===== config.mk =====
export PLATFORM = ihp-sg13g2
export DESIGN_NAME = uart_tx_arbiter_flat
export DESIGN_NICKNAME = d
export VERILOG_FILES = /design/src/rtl/uart_tx_arbiter_if.sv /design/src/rtl/uart_tx_arbiter.sv /design/src/flat_wrapper.sv
export SDC_FILE = /design/constraint.sdc
export NUM_CORES = 1
export LEC_CHECK = 0
export BUFFER_PORTS_ARGS = -buffer_cell sg13g2_buf_2
export CORE_MARGIN = 18
export CORE_UTILIZATION = 40
export DETAILED_ROUTE_END_ITERATION = 8
export PLACE_DENSITY = 0.67
export SKIP_CTS_REPAIR_TIMING = 1
export SYNTH_ARGS = -nofsm -noshare
export SYNTH_HDL_FRONTEND = slang
export SYNTH_SLANG_ARGS = --single-unit

===== constraint.sdc =====
create_clock -name clk_i -period 2.63 [get_ports clk_i]
set_clock_uncertainty 0.15 [all_clocks]
set_input_delay 0.526 -clock clk_i [delete_from_list [all_inputs] [get_ports clk_i]]
set_output_delay 0.526 -clock clk_i [all_outputs]
set_load 0.05 [all_outputs]

===== src/rtl/uart_tx_arbiter_if.sv =====
// Requester and transmitter handshake bundle for uart_tx_arbiter.
// slave = arbiter side, master = requesters plus transmitter side.
interface uart_tx_arbiter_if #(
   parameter int N_REQ = 4
);
   logic [N_REQ-1:0]   REQ_VALID;
   logic [N_REQ-1:0]   REQ_READY;
   logic [8*N_REQ-1:0] REQ_DATA;
   logic [N_REQ-1:0]   REQ_PAR_EN;
   logic [N_REQ-1:0]   REQ_PAR_TYP;
   logic               TX_BUSY;
   logic [7:0]         P_DATA;
   logic               PAR_EN;
   logic               PAR_TYP;
   logic               DATA_VALID;
   logic [2:0]         GRANT_ID;
   logic               ACTIVE;

   modport slave (
      input  REQ_VALID, REQ_DATA, REQ_PAR_EN, REQ_PAR_TYP, TX_BUSY,
      output REQ_READY, P_DATA, PAR_EN, PAR_TYP, DATA_VALID,
      output GRANT_ID, ACTIVE
   );

   modport master (
      output REQ_VALID, REQ_DATA, REQ_PAR_EN, REQ_PAR_TYP, TX_BUSY,
      input  REQ_READY, P_DATA, PAR_EN, PAR_TYP, DATA_VALID,
      input  GRANT_ID, ACTIVE
   );
endinterface


===== src/rtl/uart_tx_arbiter.sv =====
// Round-robin arbiter sharing one UART transmitter among N_REQ
// byte requesters; holds the winner's frame config until Busy drops.
module uart_tx_arbiter #(
   parameter int N_REQ   = 4,
   parameter int MIN_GAP = 0
) (
   input  logic             clk_i,
   input  logic             rst_i,
   uart_tx_arbiter_if.slave bus
);
   typedef enum logic [1:0] {
      IDLE      = 2'd0,
      ISSUE     = 2'd1,
      WAIT_DONE = 2'd2,
      GAP       = 2'd3
   } state_e;

   state_e     state_q, state_d;
   logic [7:0] data_q, data_d;
   logic       pen_q, pen_d;
   logic       ptyp_q, ptyp_d;
   logic       dv_q, dv_d;
   logic [2:0] gid_q, gid_d;
   logic [2:0] last_q, last_d;
   logic [7:0] gap_q, gap_d;

   logic [7:0]  vld8, pen8, ptyp8;
   logic [63:0] data64;
   logic        found;
   logic [2:0]  win;
   logic [3:0]  idx;
   logic        grant_ok;

   assign vld8   = 8'(bus.REQ_VALID);
   assign pen8   = 8'(bus.REQ_PAR_EN);
   assign ptyp8  = 8'(bus.REQ_PAR_TYP);
   assign data64 = 64'(bus.REQ_DATA);

   // Search begins one past the last grant and wraps modulo N_REQ.
   always_comb begin
      found = 1'b0;
      win   = 3'd0;
      idx   = 4'd0;
      for (int k = 1; k <= N_REQ; k++) begin
         idx = 4'(last_q) + 4'(k);
         if (idx >= 4'(N_REQ)) idx = idx - 4'(N_REQ);
         if (!found && vld8[idx[2:0]]) begin
            found = 1'b1;
            win   = idx[2:0];
         end
      end
   end

   assign grant_ok = (state_q == IDLE) && !bus.TX_BUSY && found;

   assign bus.REQ_READY = grant_ok ? N_REQ'(8'd1 << win) : '0;

   always_comb begin
      state_d = state_q;
      data_d  = data_q;
      pen_d   = pen_q;
      ptyp_d  = ptyp_q;
      dv_d    = dv_q;
      gid_d   = gid_q;
      last_d  = last_q;
      gap_d   = gap_q;
      unique case (state_q)
         IDLE: begin
            if (grant_ok) begin
               state_d = ISSUE;
               data_d  = data64[{win, 3'b000} +: 8];
               pen_d   = pen8[win];
               ptyp_d  = ptyp8[win];
               dv_d    = 1'b1;
               gid_d   = win;
               last_d  = win;
            end
         end
         ISSUE: begin
            if (bus.TX_BUSY) begin
               dv_d    = 1'b0;
               state_d = WAIT_DONE;
            end
         end
         WAIT_DONE: begin
            if (!bus.TX_BUSY) begin
               if (MIN_GAP > 0) begin
                  state_d = GAP;
                  gap_d   = 8'(MIN_GAP - 1);
               end else begin
                  state_d = IDLE;
               end
            end
         end
         GAP: begin
            if (gap_q == 8'd0) state_d = IDLE;
            else               gap_d   = gap_q - 8'd1;
         end
         default: begin
            state_d = IDLE;
            dv_d    = 1'b0;
         end
      endcase
   end

   always_ff @(posedge clk_i) begin
      if (rst_i) begin
         state_q <= IDLE;
         data_q  <= 8'd0;
         pen_q   <= 1'b0;
         ptyp_q  <= 1'b0;
         dv_q    <= 1'b0;
         gid_q   <= 3'd0;
         last_q  <= 3'(N_REQ - 1);
         gap_q   <= 8'd0;
      end else begin
         state_q <= state_d;
         data_q  <= data_d;
         pen_q   <= pen_d;
         ptyp_q  <= ptyp_d;
         dv_q    <= dv_d;
         gid_q   <= gid_d;
         last_q  <= last_d;
         gap_q   <= gap_d;
      end
   end

   assign bus.P_DATA     = data_q;
   assign bus.PAR_EN     = pen_q;
   assign bus.PAR_TYP    = ptyp_q;
   assign bus.DATA_VALID = dv_q;
   assign bus.GRANT_ID   = gid_q;
   assign bus.ACTIVE     = (state_q != IDLE);
endmodule


===== src/flat_wrapper.sv =====
// flat-port wrapper written by rule: the top's interface ports become plain ports
module uart_tx_arbiter_flat 
#(
   parameter int N_REQ   = 4,
   parameter int MIN_GAP = 0
)
  (clk_i, rst_i, bus_REQ_VALID, bus_REQ_DATA, bus_REQ_PAR_EN, bus_REQ_PAR_TYP, bus_TX_BUSY, bus_REQ_READY, bus_P_DATA, bus_PAR_EN, bus_PAR_TYP, bus_DATA_VALID, bus_GRANT_ID, bus_ACTIVE);
  uart_tx_arbiter_if #(.N_REQ(N_REQ)) bus_i ();
  input  logic clk_i;
  input  logic rst_i;
  input wire logic [$bits(bus_i.REQ_VALID)-1:0] bus_REQ_VALID;
  input wire logic [$bits(bus_i.REQ_DATA)-1:0] bus_REQ_DATA;
  input wire logic [$bits(bus_i.REQ_PAR_EN)-1:0] bus_REQ_PAR_EN;
  input wire logic [$bits(bus_i.REQ_PAR_TYP)-1:0] bus_REQ_PAR_TYP;
  input wire logic [$bits(bus_i.TX_BUSY)-1:0] bus_TX_BUSY;
  output wire logic [$bits(bus_i.REQ_READY)-1:0] bus_REQ_READY;
  output wire logic [$bits(bus_i.P_DATA)-1:0] bus_P_DATA;
  output wire logic [$bits(bus_i.PAR_EN)-1:0] bus_PAR_EN;
  output wire logic [$bits(bus_i.PAR_TYP)-1:0] bus_PAR_TYP;
  output wire logic [$bits(bus_i.DATA_VALID)-1:0] bus_DATA_VALID;
  output wire logic [$bits(bus_i.GRANT_ID)-1:0] bus_GRANT_ID;
  output wire logic [$bits(bus_i.ACTIVE)-1:0] bus_ACTIVE;
  assign bus_i.REQ_VALID = bus_REQ_VALID;
  assign bus_i.REQ_DATA = bus_REQ_DATA;
  assign bus_i.REQ_PAR_EN = bus_REQ_PAR_EN;
  assign bus_i.REQ_PAR_TYP = bus_REQ_PAR_TYP;
  assign bus_i.TX_BUSY = bus_TX_BUSY;
  assign bus_REQ_READY = bus_i.REQ_READY;
  assign bus_P_DATA = bus_i.P_DATA;
  assign bus_PAR_EN = bus_i.PAR_EN;
  assign bus_PAR_TYP = bus_i.PAR_TYP;
  assign bus_DATA_VALID = bus_i.DATA_VALID;
  assign bus_GRANT_ID = bus_i.GRANT_ID;
  assign bus_ACTIVE = bus_i.ACTIVE;
  uart_tx_arbiter #(.N_REQ(N_REQ), .MIN_GAP(MIN_GAP)) u_core (.clk_i(clk_i), .rst_i(rst_i), .bus(bus_i));
endmodule

# Yosys cells after proc, flatten, opt, wreduce, memory -nomap -nowiden
# Index checks and enable logic that the tools add are counted.
# word_totals
reg_bits,27
out_inout_bits,19
# op_classes
add_sub_neg,9
order_cmp,9
n_eq_ne,7
shifts,2
muxes,33
n_bitwise,1
n_reduce_logical,17
# ops
operator,n
variable part select 64 x 7 -> 8 bit,1
two-way mux 3 bit,8
"< comparator 3 x 4 -> 1 bit, second input constant",5
binary-select mux 1 bit (select 3 bit),6
">= comparator 4 x 3 -> 1 bit, second input constant",4
two-way mux 1 bit,12
"subtractor 3 bit, second input constant",4
"adder 3 x 2 -> 4 bit, second input constant",2
logical NOT 8 bit,1
two-way mux 2 bit,4
case mux 2 bit (4 select lines),1
"subtractor 8 x 1 -> 8 bit, second input constant",1
logical AND 1 bit,5
"adder 3 x 1 -> 4 bit, second input constant",1
"adder 3 x 3 -> 4 bit, second input constant",1
"equality test 2 bit, second input constant",2
logical NOT 1 bit,4
two-way mux 4 bit,1
"!= test 2 x 1 -> 1 bit, second input constant",2
"!= test 2 bit, second input constant",2
AND reduction 2 bit,2
AND reduction 4 bit,1
nonzero test 2 bit,2
"left shift 1 x 3 -> 4 bit, first input constant",1
5 further kinds,5

# Depth between registers and ports, before layout
# Gate-level depths: netlist of run 1.
# depth
word_depth,18
depth_mapped,7

# Least setup slack after synthesis of run 1
# No wires, ideal clock.
# synth_path
path_type,input-to-output
from,input bus_REQ_VALID[3]
to,output bus_REQ_READY[2]
t_arrival_ns,1.381
required_time_ns,1.954
path_slack_ns,0.573
cell_stages,5
n_path_buf,1
cell_sequence,or4_1 and2_1 nand3_1 buf_8 nor2_1
# synth_between
elab_chain_len,14
elab_cells_between_ends,25
# synth_rtl
item,line_no,rtl
start: declaration,flat_wrapper.sv:11,input wire logic [$bits(bus_i.REQ_VALID)-1:0] bus_REQ_VALID;
binary-select mux 1 bit (select 3 bit),uart_tx_arbiter.sv:47,if (!found && vld8[idx[2:0]]) begin
two-way mux 1 bit (implied by the code),uart_tx_arbiter.sv:47,
two-way mux 1 bit,uart_tx_arbiter.sv:47,
logical NOT 1 bit,uart_tx_arbiter.sv:47,
logical AND 1 bit,uart_tx_arbiter.sv:47,
two-way mux 1 bit,uart_tx_arbiter.sv:47,
logical NOT 1 bit,uart_tx_arbiter.sv:47,
logical AND 1 bit,uart_tx_arbiter.sv:47,
two-way mux 1 bit,uart_tx_arbiter.sv:47,
logical NOT 1 bit,uart_tx_arbiter.sv:47,
logical AND 1 bit,uart_tx_arbiter.sv:47,
two-way mux 3 bit / two-way mux 1 bit (equally long branches),uart_tx_arbiter.sv:47,
left shift 1 x 3 -> 4 bit / logical AND 1 bit (equally long branches),"uart_tx_arbiter.sv:56, uart_tx_arbiter.sv:54",
two-way mux 4 bit (*),uart_tx_arbiter.sv:56,assign bus.REQ_READY = grant_ok ? N_REQ'(8'd1 << win) : '0;
end: declaration,flat_wrapper.sv:16,output wire logic [$bits(bus_i.REQ_READY)-1:0] bus_REQ_READY;
# Every way passes the cells marked *; elsewhere a longest branch is shown, timed or not. The select of a mux whose other input is x is not followed.

# Worst setup path in the final report of run 1
# layout_path
from,input bus_REQ_VALID[3]
to,output bus_REQ_READY[1]
# The elaborated chain is that of the path after synthesis.

==> out/qor.yml, run 1 <==
clock_tree:
  cts-root-buf: "buf_4"
  clock_sinks: 25
  cts_tree: "done"
  clk_pin_slew_worst_paths_ps: 50
  numCtsBuffers: 5
  clockBufferDepth: 2
  htree_levels: 2
  clock_latency_ps: 190
setup_path:
  path_cells: "buf_2 -> or4_1 -> nand2_1 -> a21oi_1 -> and2_1 -> buf_2"
  crit_path_end_kind: "output pin"
  worst_path_dominant_cell_family: "simple AND/OR/NAND/NOR gates"
  worstPathRequired_ps: 1950
  crit_arrival_ps: 1430
  crit_path_start_kind: "primary input"
  critPathKind: "in2out"
  cp_slowest_cell: "a21oi_1"
  path_max_fanout: 7
  slowest_delay_ps: 220
  cp.buffers_inverters: 2
  worst_path_most_repeated_cell: "buf_2"
placed_design:
  dp_cells: 278
  dp_slack_ps: 534.4
  placed_area_um2: 3518
  place_congestion: 0.5887
  port_buffers: 64
  hpwl_um: 5139
finish:
  instances_no_fill: 286
  diodes: 0
  final_area_um2: 3607
  syn2layout_area_growth_pct: 27.93
  drive_gt1_share_pct: 25.52
  postLayoutCoreUtil_pct: 54.41
  fill_cells: 409
  finalNetCount: 332
power_and_ir_drop:
  p_total_mw: 0.8986
  p_leak_nw: 201.0
  power.density_nw_per_um2: 249.1
  ir_drop_uv: 1220
global_route:
  track_usage_pct: 6.277
  grt_max_degree: 9
  grt_overflow: 0
  grt_pass1_wl_um: 9979
  antenna_found_initial: 0
  grt_pass1_vias: 1580
yosys:
  ys_seq_area_share_pct: 43.44
  ys_seq_elements: 25
  synthCells: 189
  synth.distinct_cells: 27
  syn_area_um2: 2820
  avgSynthCellArea_um2: 14.92
  netlist_top_cells_area: "dfrbpq_1 (43%), mux2_1 (7.1%), o21ai_1 (6.4%)"
  yosys.area.top_type: "dfrbpq_1"
  synth_top_area_share_pct: 43.44
  ys_warn_count: 1
outcome:
  outcome: "finished clean"
sta:
  fanout_violations: 0
  slew_violations: 0
  slew_headroom_pct: 88.22
  period_minus_slack_ps: 2104
  fin_ws_ps: 525.9
  fin_tns_setup_ps: 0
  rsz0062_at_grt: "no"
  fmax_mhz: 475.3
  setup_viol: 0
  hold_viol_final: 0
  min_period_over_period_pct: 80.00
  fin_hold_ws_ps: 156.3
  tightest_slew_ps: 295.3
floorplanning:
  die_y_um: 120.0
  io_pins: 66
  start_util_pct: 42.53
  fp.dieW_um: 120.0
  rows: 21
  taps: 0
  coreArea_um2: 6630
  die-area_um2: 14390
flow_run:
  max_cap_viol_count: 0
drt:
  wl_metal4_um: 68
  dr.pass1.iters: 4
  metal2Wirelength_um: 3168
  ant_nets: 0
  post_drt_wl_per_cell_um: 21.99
  drcViolationCount: 0
  routed_via_density: 5.185
  drt-total-wl_um: 6289
  wl_metal3_um: 3052
  initialDrtViolationCount: 96
  vias: 1483
worst_hold_path:
  hold_class: "reg2reg"
tightest hold or removal path: stages, from the launching register on:
cell and delay [ps]:
dfrbpq_1 200, inv_1 40, nor3_1 40
metal layers:
metal | vias to the layer above | share of wire, % | GRT usage, %
Metal3 | 22 | 49 | 11.10
Metal2 | 630 | 50 | 14.35
Metal5 | - | 0 | 0
Metal4 | 0 | 1.1 | 0
Metal1 | 831 | - | -
Yosys cell counts:
cell	number
a21o_1	2
buf_1	5
inv_1	27
a22oi_1	2
mux2_1	11
nor2b_1	1
nor3_1	3
dfrbpq_1	25
buf_4	2
a221oi_1	11
a21oi_1	18
nand2_1	19
nand3_1	5
nand2b_1	2
o21ai_1	20
buf_8	3
nor3_2	1
and2_1	7
or4_1	1
nor2b_2	1
tielo	1
a21oi_2	2
nor2_1	13
or2_1	1
nand4_1	1
tiehi	1
xor2_1	4
cell families (layout without fill, tap and decap cells):
kind of cell              after synthesis  after routing  share of synthesized area, %
muxes                                  11             11                         7.079
and+or+nand+nor                        55             55                         16.28
DFF                                    25             25                         43.44
other                                   2             26                        0.5148
xor gates and xnor gates                4              4                         2.059
AOI/OAI and AO/OA                      55             55                         20.59
buffers and inverters                  37            110                         10.04
where the power goes:
| group | internal, mW | total [mW] | switching (mW) |
|---|---|---|---|
| Clock | 0.0738 | 0.158 | 0.0843 |
| Sequential | 0.541 | 0.552 | 0.0112 |
| Combinational | 0.0720 | 0.189 | 0.117 |
| Total | 0.686 | 0.899 | 0.212 |
flip-flops by register name, summed over array words and instances, names as in the netlist:
register,flops
u_core.bus.PAR_EN,1
u_core.bus.DATA_VALID,1
u_core.gap_q,8
u_core.last_q,2
u_core.bus.PAR_TYP,1
u_core.bus.GRANT_ID,2
u_core.state_q,2
u_core.bus.P_DATA,8
layout make-up:
type                            count  area, um2  share of cell area (%)
Clock inverter                      3      16.33                  0.4527
Timing Repair Buffer               75      660.4                   18.31
Inverter                           27      147.0                   4.074
Multi-Input combinational cell    125       1297                   35.97
Clock buffer                        5      72.58                   2.012
Tie cell                           26      188.7                   5.231
Sequential cell                    25       1225                   33.95
placed cells by master (no fill, tap or decap), types with 2 or more instances in the layout:
cell	instances
nor3_1	3
a22oi_1	2
mux2_1	11
dfrbpq_1	25
tiehi	25
nor2_1	13
buf_4	5
o21ai_1	20
buf_2	64
nand2b_1	2
buf_1	11
a21oi_1	18
nand3_1	5
inv_1	30
nand2_1	19
and2_1	7
xor2_1	4
a221oi_1	11
a21o_1	2
a21oi_2	2
path summary, 6_finish.rpt:
check	start	to	slack [ps]	cells after the start
max	bus_REQ_VALID[3]	bus_REQ_READY[1]	530	6
max reg2reg	u_core.last_q[1]$_SDFFE_PP1P_	u_core.bus.P_DATA[7]$_SDFFE_PP0P_	950	6
min reg2reg	u_core.gap_q[7]$_SDFFE_PP0P_	u_core.gap_q[7]$_SDFFE_PP0P_	160	2
min	u_core.gap_q[7]$_SDFFE_PP0P_	u_core.gap_q[7]$_SDFFE_PP0P_	160	2
(Power assumes the default switching activity.)
==> inputs of run 2 (changes only) <==
- PLACE_DENSITY: 0.67 -> 0.69
- clock period: 2.63 -> 1.8 ns (I/O delays scaled with it)
==> run 2 against run 1 <==
Effect of this change:
- sequential share of layout area is 0.62 points lower
- count of clock-buffer cells in the layout is the same
- combinational power is 54% higher
- highest routed layer unchanged
- first-iteration DRC count fell by 27%
- worst setup slack got worse by 400 ps
- clock power is 44% higher
- wire length shrank 1.9%
- total power up 48%
==> out/qor.yml, run 2 (synthesis gave the netlist of run 1 again) <==
floorplanning:
  fp.dieW_um: 120.0
  start_util_pct: 42.53
  coreArea_um2: 6630
  io_pins: 66
  die_y_um: 120.0
  die-area_um2: 14390
  taps: 0
  rows: 21
setup_path:
  crit_path_start_kind: "primary input"
  critPathKind: "in2out"
  cp_slowest_cell: "buf_2"
  ff2ff_setup_slack_ps: 310
  reg2reg_to: "u_core.bus.P_DATA[7]$_SDFFE_PP0P_"
  crit_path_end_kind: "output pin"
  slowest_delay_ps: 150
  worst_path_most_repeated_cell: "buf_2"
  reg2regPathDepth: 7
  cp.buffers_inverters: 3
  worstPathRequired_ps: 1290
  worst_path_dominant_cell_family: "buffers and inverters"
  crit_arrival_ps: 1160
  path_max_fanout: 5
  path_cells: "buf_2 -> nand2_1 -> a21o_1 -> a221oi_1 -> buf_2 -> and2_1 -> buf_2"
  timing.rr.start: "u_core.last_q[1]$_SDFFE_PP1P_"
worst_hold_path:
  worstHoldStart: "u_core.gap_q[7]$_SDFFE_PP0P_"
  hold_path_end: "u_core.gap_q[7]$_SDFFE_PP0P_"
  hold_class: "reg2reg"
  whs_path_depth: 2
sta:
  tightest_slew_ps: 252.2
  period_minus_slack_ps: 1670
  min_period_over_period_pct: 92.78
  slew_headroom_pct: 89.94
  hold_viol_final: 0
  setup_viol: 0
  rsz0062_at_grt: "no"
  slew_violations: 0
  fmax_mhz: 598.8
  fin_tns_setup_ps: 0
  fanout_violations: 0
clock_tree:
  clockBufferDepth: 2
  htree_levels: 2
  cts_tree: "done"
  clock_latency_ps: 200
  numCtsBuffers: 5
  clk_pin_slew_worst_paths_ps: 40
  cts-root-buf: "buf_4"
  clock_sinks: 25
power_and_ir_drop:
  p_seq_share_pct: 60.8
  swShare_pct: 23.47
  p_leak_nw: 204.3
  internal-power_mw: 1.015
  ir_drop_uv: 2882
  combPwrFrac_pct: 21.9
  power.density_nw_per_um2: 360.5
  power_frac_clock_pct: 17.2
  p_switching_mw: 0.3113
finish:
  final_cell_mix: "buf_2 (67), inv_1 (30), tiehi (25), dfrbpq_1 (24), o21ai_1 (20)"
  finalNetCount: 337
  syn2layout_area_growth_pct: 30.50
  drive_gt1_share_pct: 27.49
  final_area_um2: 3680
  diodes: 0
  mostFrequentLayoutCell: "buf_2"
drt:
  drt-total-wl_um: 6167
  vias: 1507
  ant_nets: 0
  routed_via_density: 5.179
  post_drt_wl_per_cell_um: 21.19
  dr.pass1.iters: 4
  drcViolationCount: 0
  initialDrtViolationCount: 70
flow_run:
  max_cap_viol_count: 0
placed_design:
  port_buffers: 64
  hpwl_um: 5141
  placed_area_um2: 3569
  place_congestion: 0.5932
global_route:
  grt_pass1_wl_um: 9619
  metal4_usage_pct: 0.09940
  busiest_layer: "Metal2"
  grtUsagemetal2_pct: 14.15
  grt_use_metal3_pct: 10.21
  grt_pass1_vias: 1621
  grt_overflow: 0
  track_usage_pct: 6.004
  antenna_found_initial: 0
  grt_max_degree: 9
outcome:
  outcome: "finished clean"
-- run 2: power by group through the flow --
stage	clock, mW	combinational, mW	sequential, mW
floorplan	0	0.149	0.862
global placement	0	0.285	0.816
detailed placement	0	0.287	0.817
CTS	0.237	0.287	0.807
global route	0.260	0.315	0.809
finish	0.228	0.291	0.807
-- run 2: how the worst max path moves through the flow --
stage                                  start                                 to  slack, ps  depth (start not counted)
2_1_floorplan               bus_REQ_VALID[3]                   bus_REQ_READY[2]         70                          5
3_3_place_gp                bus_REQ_VALID[0]  u_core.bus.P_DATA[6]$_SDFFE_PP0P_         50                          7
3_5_place_dp                bus_REQ_VALID[0]  u_core.bus.P_DATA[6]$_SDFFE_PP0P_         20                          7
4_1_cts        u_core.last_q[1]$_SDFFE_PP1P_                   bus_REQ_READY[0]         20                          5
5_1_grt                     bus_REQ_VALID[3]                   bus_REQ_READY[2]         40                          6
6_report                    bus_REQ_VALID[0]                   bus_REQ_READY[0]        130                          7
-- run 2: final cells by class --
type	count	area (um2)
clock buffer	5	72.58
tie	26	188.7
timing repair buffer	80	725.8
clock inverter	3	16.33
sequential	25	1227
multi-input combinational	125	1303
inverter	27	147.0
fill	369	2950
-- run 2: tightest hold or removal path, cell delays in order (launching register included) --
cell and delay [ps]:
dfrbpq_1 190, inv_1 30, nor3_1 40
-- run 2: through the flow --
stage | hold slack (ps) | util (%) | cells | power (mW) | setup slack (ps)
6_report | 144.1 | 55.50 | 291 | 1.327 | 130.0
3_5_place_dp | 137.6 | 53.83 | 282 | 1.103 | 18.87
2_1_floorplan | 114.3 | - | 213 | 1.010 | 74.68
4_1_cts | 150.7 | 55.17 | 290 | 1.331 | 20.84
5_1_grt | 155.5 | 55.50 | 291 | 1.385 | 39.74
3_3_place_gp | 128.0 | 53.83 | 282 | 1.101 | 46.00
-- run 2: per-layer routing --
metal | vias to the layer above | wire (um)
Metal2 | 645 | 3139
Metal4 | 0 | 89
Metal1 | 836 | -
Metal3 | 26 | 2937
Metal5 | - | 0
==> inputs of run 3 (changes only) <==
- PLACE_DENSITY: 0.69 -> 0.75
==> run 3 against run 2 <==
Effect of this change:
- clock power down 3%
- largest cell class unchanged
- register-to-register slack got worse by 100 ps
- die area is the same
- critical endpoint unchanged
==> out/qor.yml, run 3 (synthesis gave the netlist of run 1 again) <==
power_and_ir_drop:
  p_total_mw: 1.314
  power.density_nw_per_um2: 356.9
  p_leak_nw: 199.6
  ir_drop_uv: 3225
placed_design:
  hpwl_um: 5048
  placed_area_um2: 3549
  port_buffers: 64
  place_congestion: 0.5749
  dp_cells: 281
sta:
  fanout_violations: 0
  min_period_over_period_pct: 94.29
  fin_hold_ws_ps: 146.0
  hold_viol_final: 0
  setup_viol: 0
  fmax_mhz: 589.2
  period_minus_slack_ps: 1697
  slew_violations: 0
  tightest_slew_ps: 278.8
  slew_headroom_pct: 88.88
clock_tree:
  numCtsBuffers: 5
  cts_tree: "done"
  htree_levels: 2
  clockBufferDepth: 2
  clk_pin_slew_worst_paths_ps: 50
  cts-root-buf: "buf_4"
  clock_latency_ps: 190
  clock_sinks: 25
worst_hold_path:
  hold_class: "reg2reg"
  whs_path_depth: 2
drt:
  dr.pass1.iters: 4
  wl_metal4_um: 100
  topRoutingLayerUsed: "Metal4"
  ant_nets: 0
  routed_via_density: 5.088
  wl_metal3_um: 3027
  vias: 1501
  drcViolationCount: 0
  initialDrtViolationCount: 44
  drt-total-wl_um: 6083
  post_drt_wl_per_cell_um: 20.62
  metal2Wirelength_um: 2954
setup_path:
  path_max_fanout: 7
  critPathKind: "reg2out"
  worstPathRequired_ps: 1290
  reg2regPathDepth: 8
  crit_path_end_kind: "output pin"
  crit_arrival_ps: 1190
  crit_path_start_kind: "flip-flop"
finish:
  finalNetCount: 341
  diodes: 0
  syn2layout_area_growth_pct: 30.63
  mostFrequentLayoutCell: "buf_2"
  final_area_um2: 3683
  final_cell_mix: "buf_2 (66), inv_1 (30), dfrbpq_1 (25), tiehi (25), o21ai_1 (20)"
  drive_gt1_share_pct: 25.76
  instances_no_fill: 295
  postLayoutCoreUtil_pct: 55.56
global_route:
  grt_pass1_vias: 1617
  antenna_found_initial: 0
  grt_overflow: 0
  grt_max_degree: 9
  track_usage_pct: 6.025
  grt_pass1_wl_um: 9489
floorplanning:
  fp.dieW_um: 120.0
  die-area_um2: 14390
  io_pins: 66
  die_y_um: 120.0
  taps: 0
  coreArea_um2: 6630
  start_util_pct: 42.53
  rows: 21
outcome:
  outcome: "finished clean"
flow_run:
  max_cap_viol_count: 0
==> run 3: stage by stage <==
| stage | setup WS (ps) | setup TNS, ps |
|---|---|---|
| global placement | 58.66 | 0 |
| global route | -3.924 | -3.924 |
| CTS | 47.43 | 0 |
| detailed placement | 15.43 | 0 |
| finish | 102.7 | 0 |
| floorplan | 74.68 | 0 |
==> run 3: final timing paths <==
| check | to | slack, ps | start |
|---|---|---|---|
| max | bus_REQ_READY[0] | 100 | u_core.last_q[1]$_SDFFE_PP1P_ |
| min | u_core.gap_q[7]$_SDFFE_PP0P_ | 150 | u_core.gap_q[7]$_SDFFE_PP0P_ |
| max reg2reg | u_core.bus.P_DATA[6]$_SDFFE_PP0P_ | 210 | u_core.last_q[1]$_SDFFE_PP1P_ |
| min reg2reg | u_core.gap_q[7]$_SDFFE_PP0P_ | 150 | u_core.gap_q[7]$_SDFFE_PP0P_ |
==> run 3: final cells by class <==
cell class / count / area, um2
clock inverters: 3 / 16.33
repair buffers: 84 / 736.6
clock buffers: 5 / 72.58
multi-input cells: 125 / 1297
fillers: 390 / 2947
tie cells: 26 / 188.7
flip-flops and latches: 25 / 1225
inverters: 27 / 147.0
==> run 3: critical path, cell delays in order (launching register included) <==
cell and delay, ps:
dfrbpq_1 260, mux2_1 200, and2_1 80, a221oi_1 90, buf_2 130, and2_1 90
buf_2 140
==> run 3: where the power goes <==
| part | switching [mW] | internal [mW] |
|---|---|---|
| sequential | 0.0165 | 0.790 |
| combinational | 0.171 | 0.115 |
| clock | 0.114 | 0.108 |
==> run 3: per-layer routing <==
layer / track usage (%) / vias to the layer above
Metal5: 0 / -
Metal4: 0 / 0
Metal3: 10.97 / 24
Metal2: 13.35 / 633
Metal1: - / 844
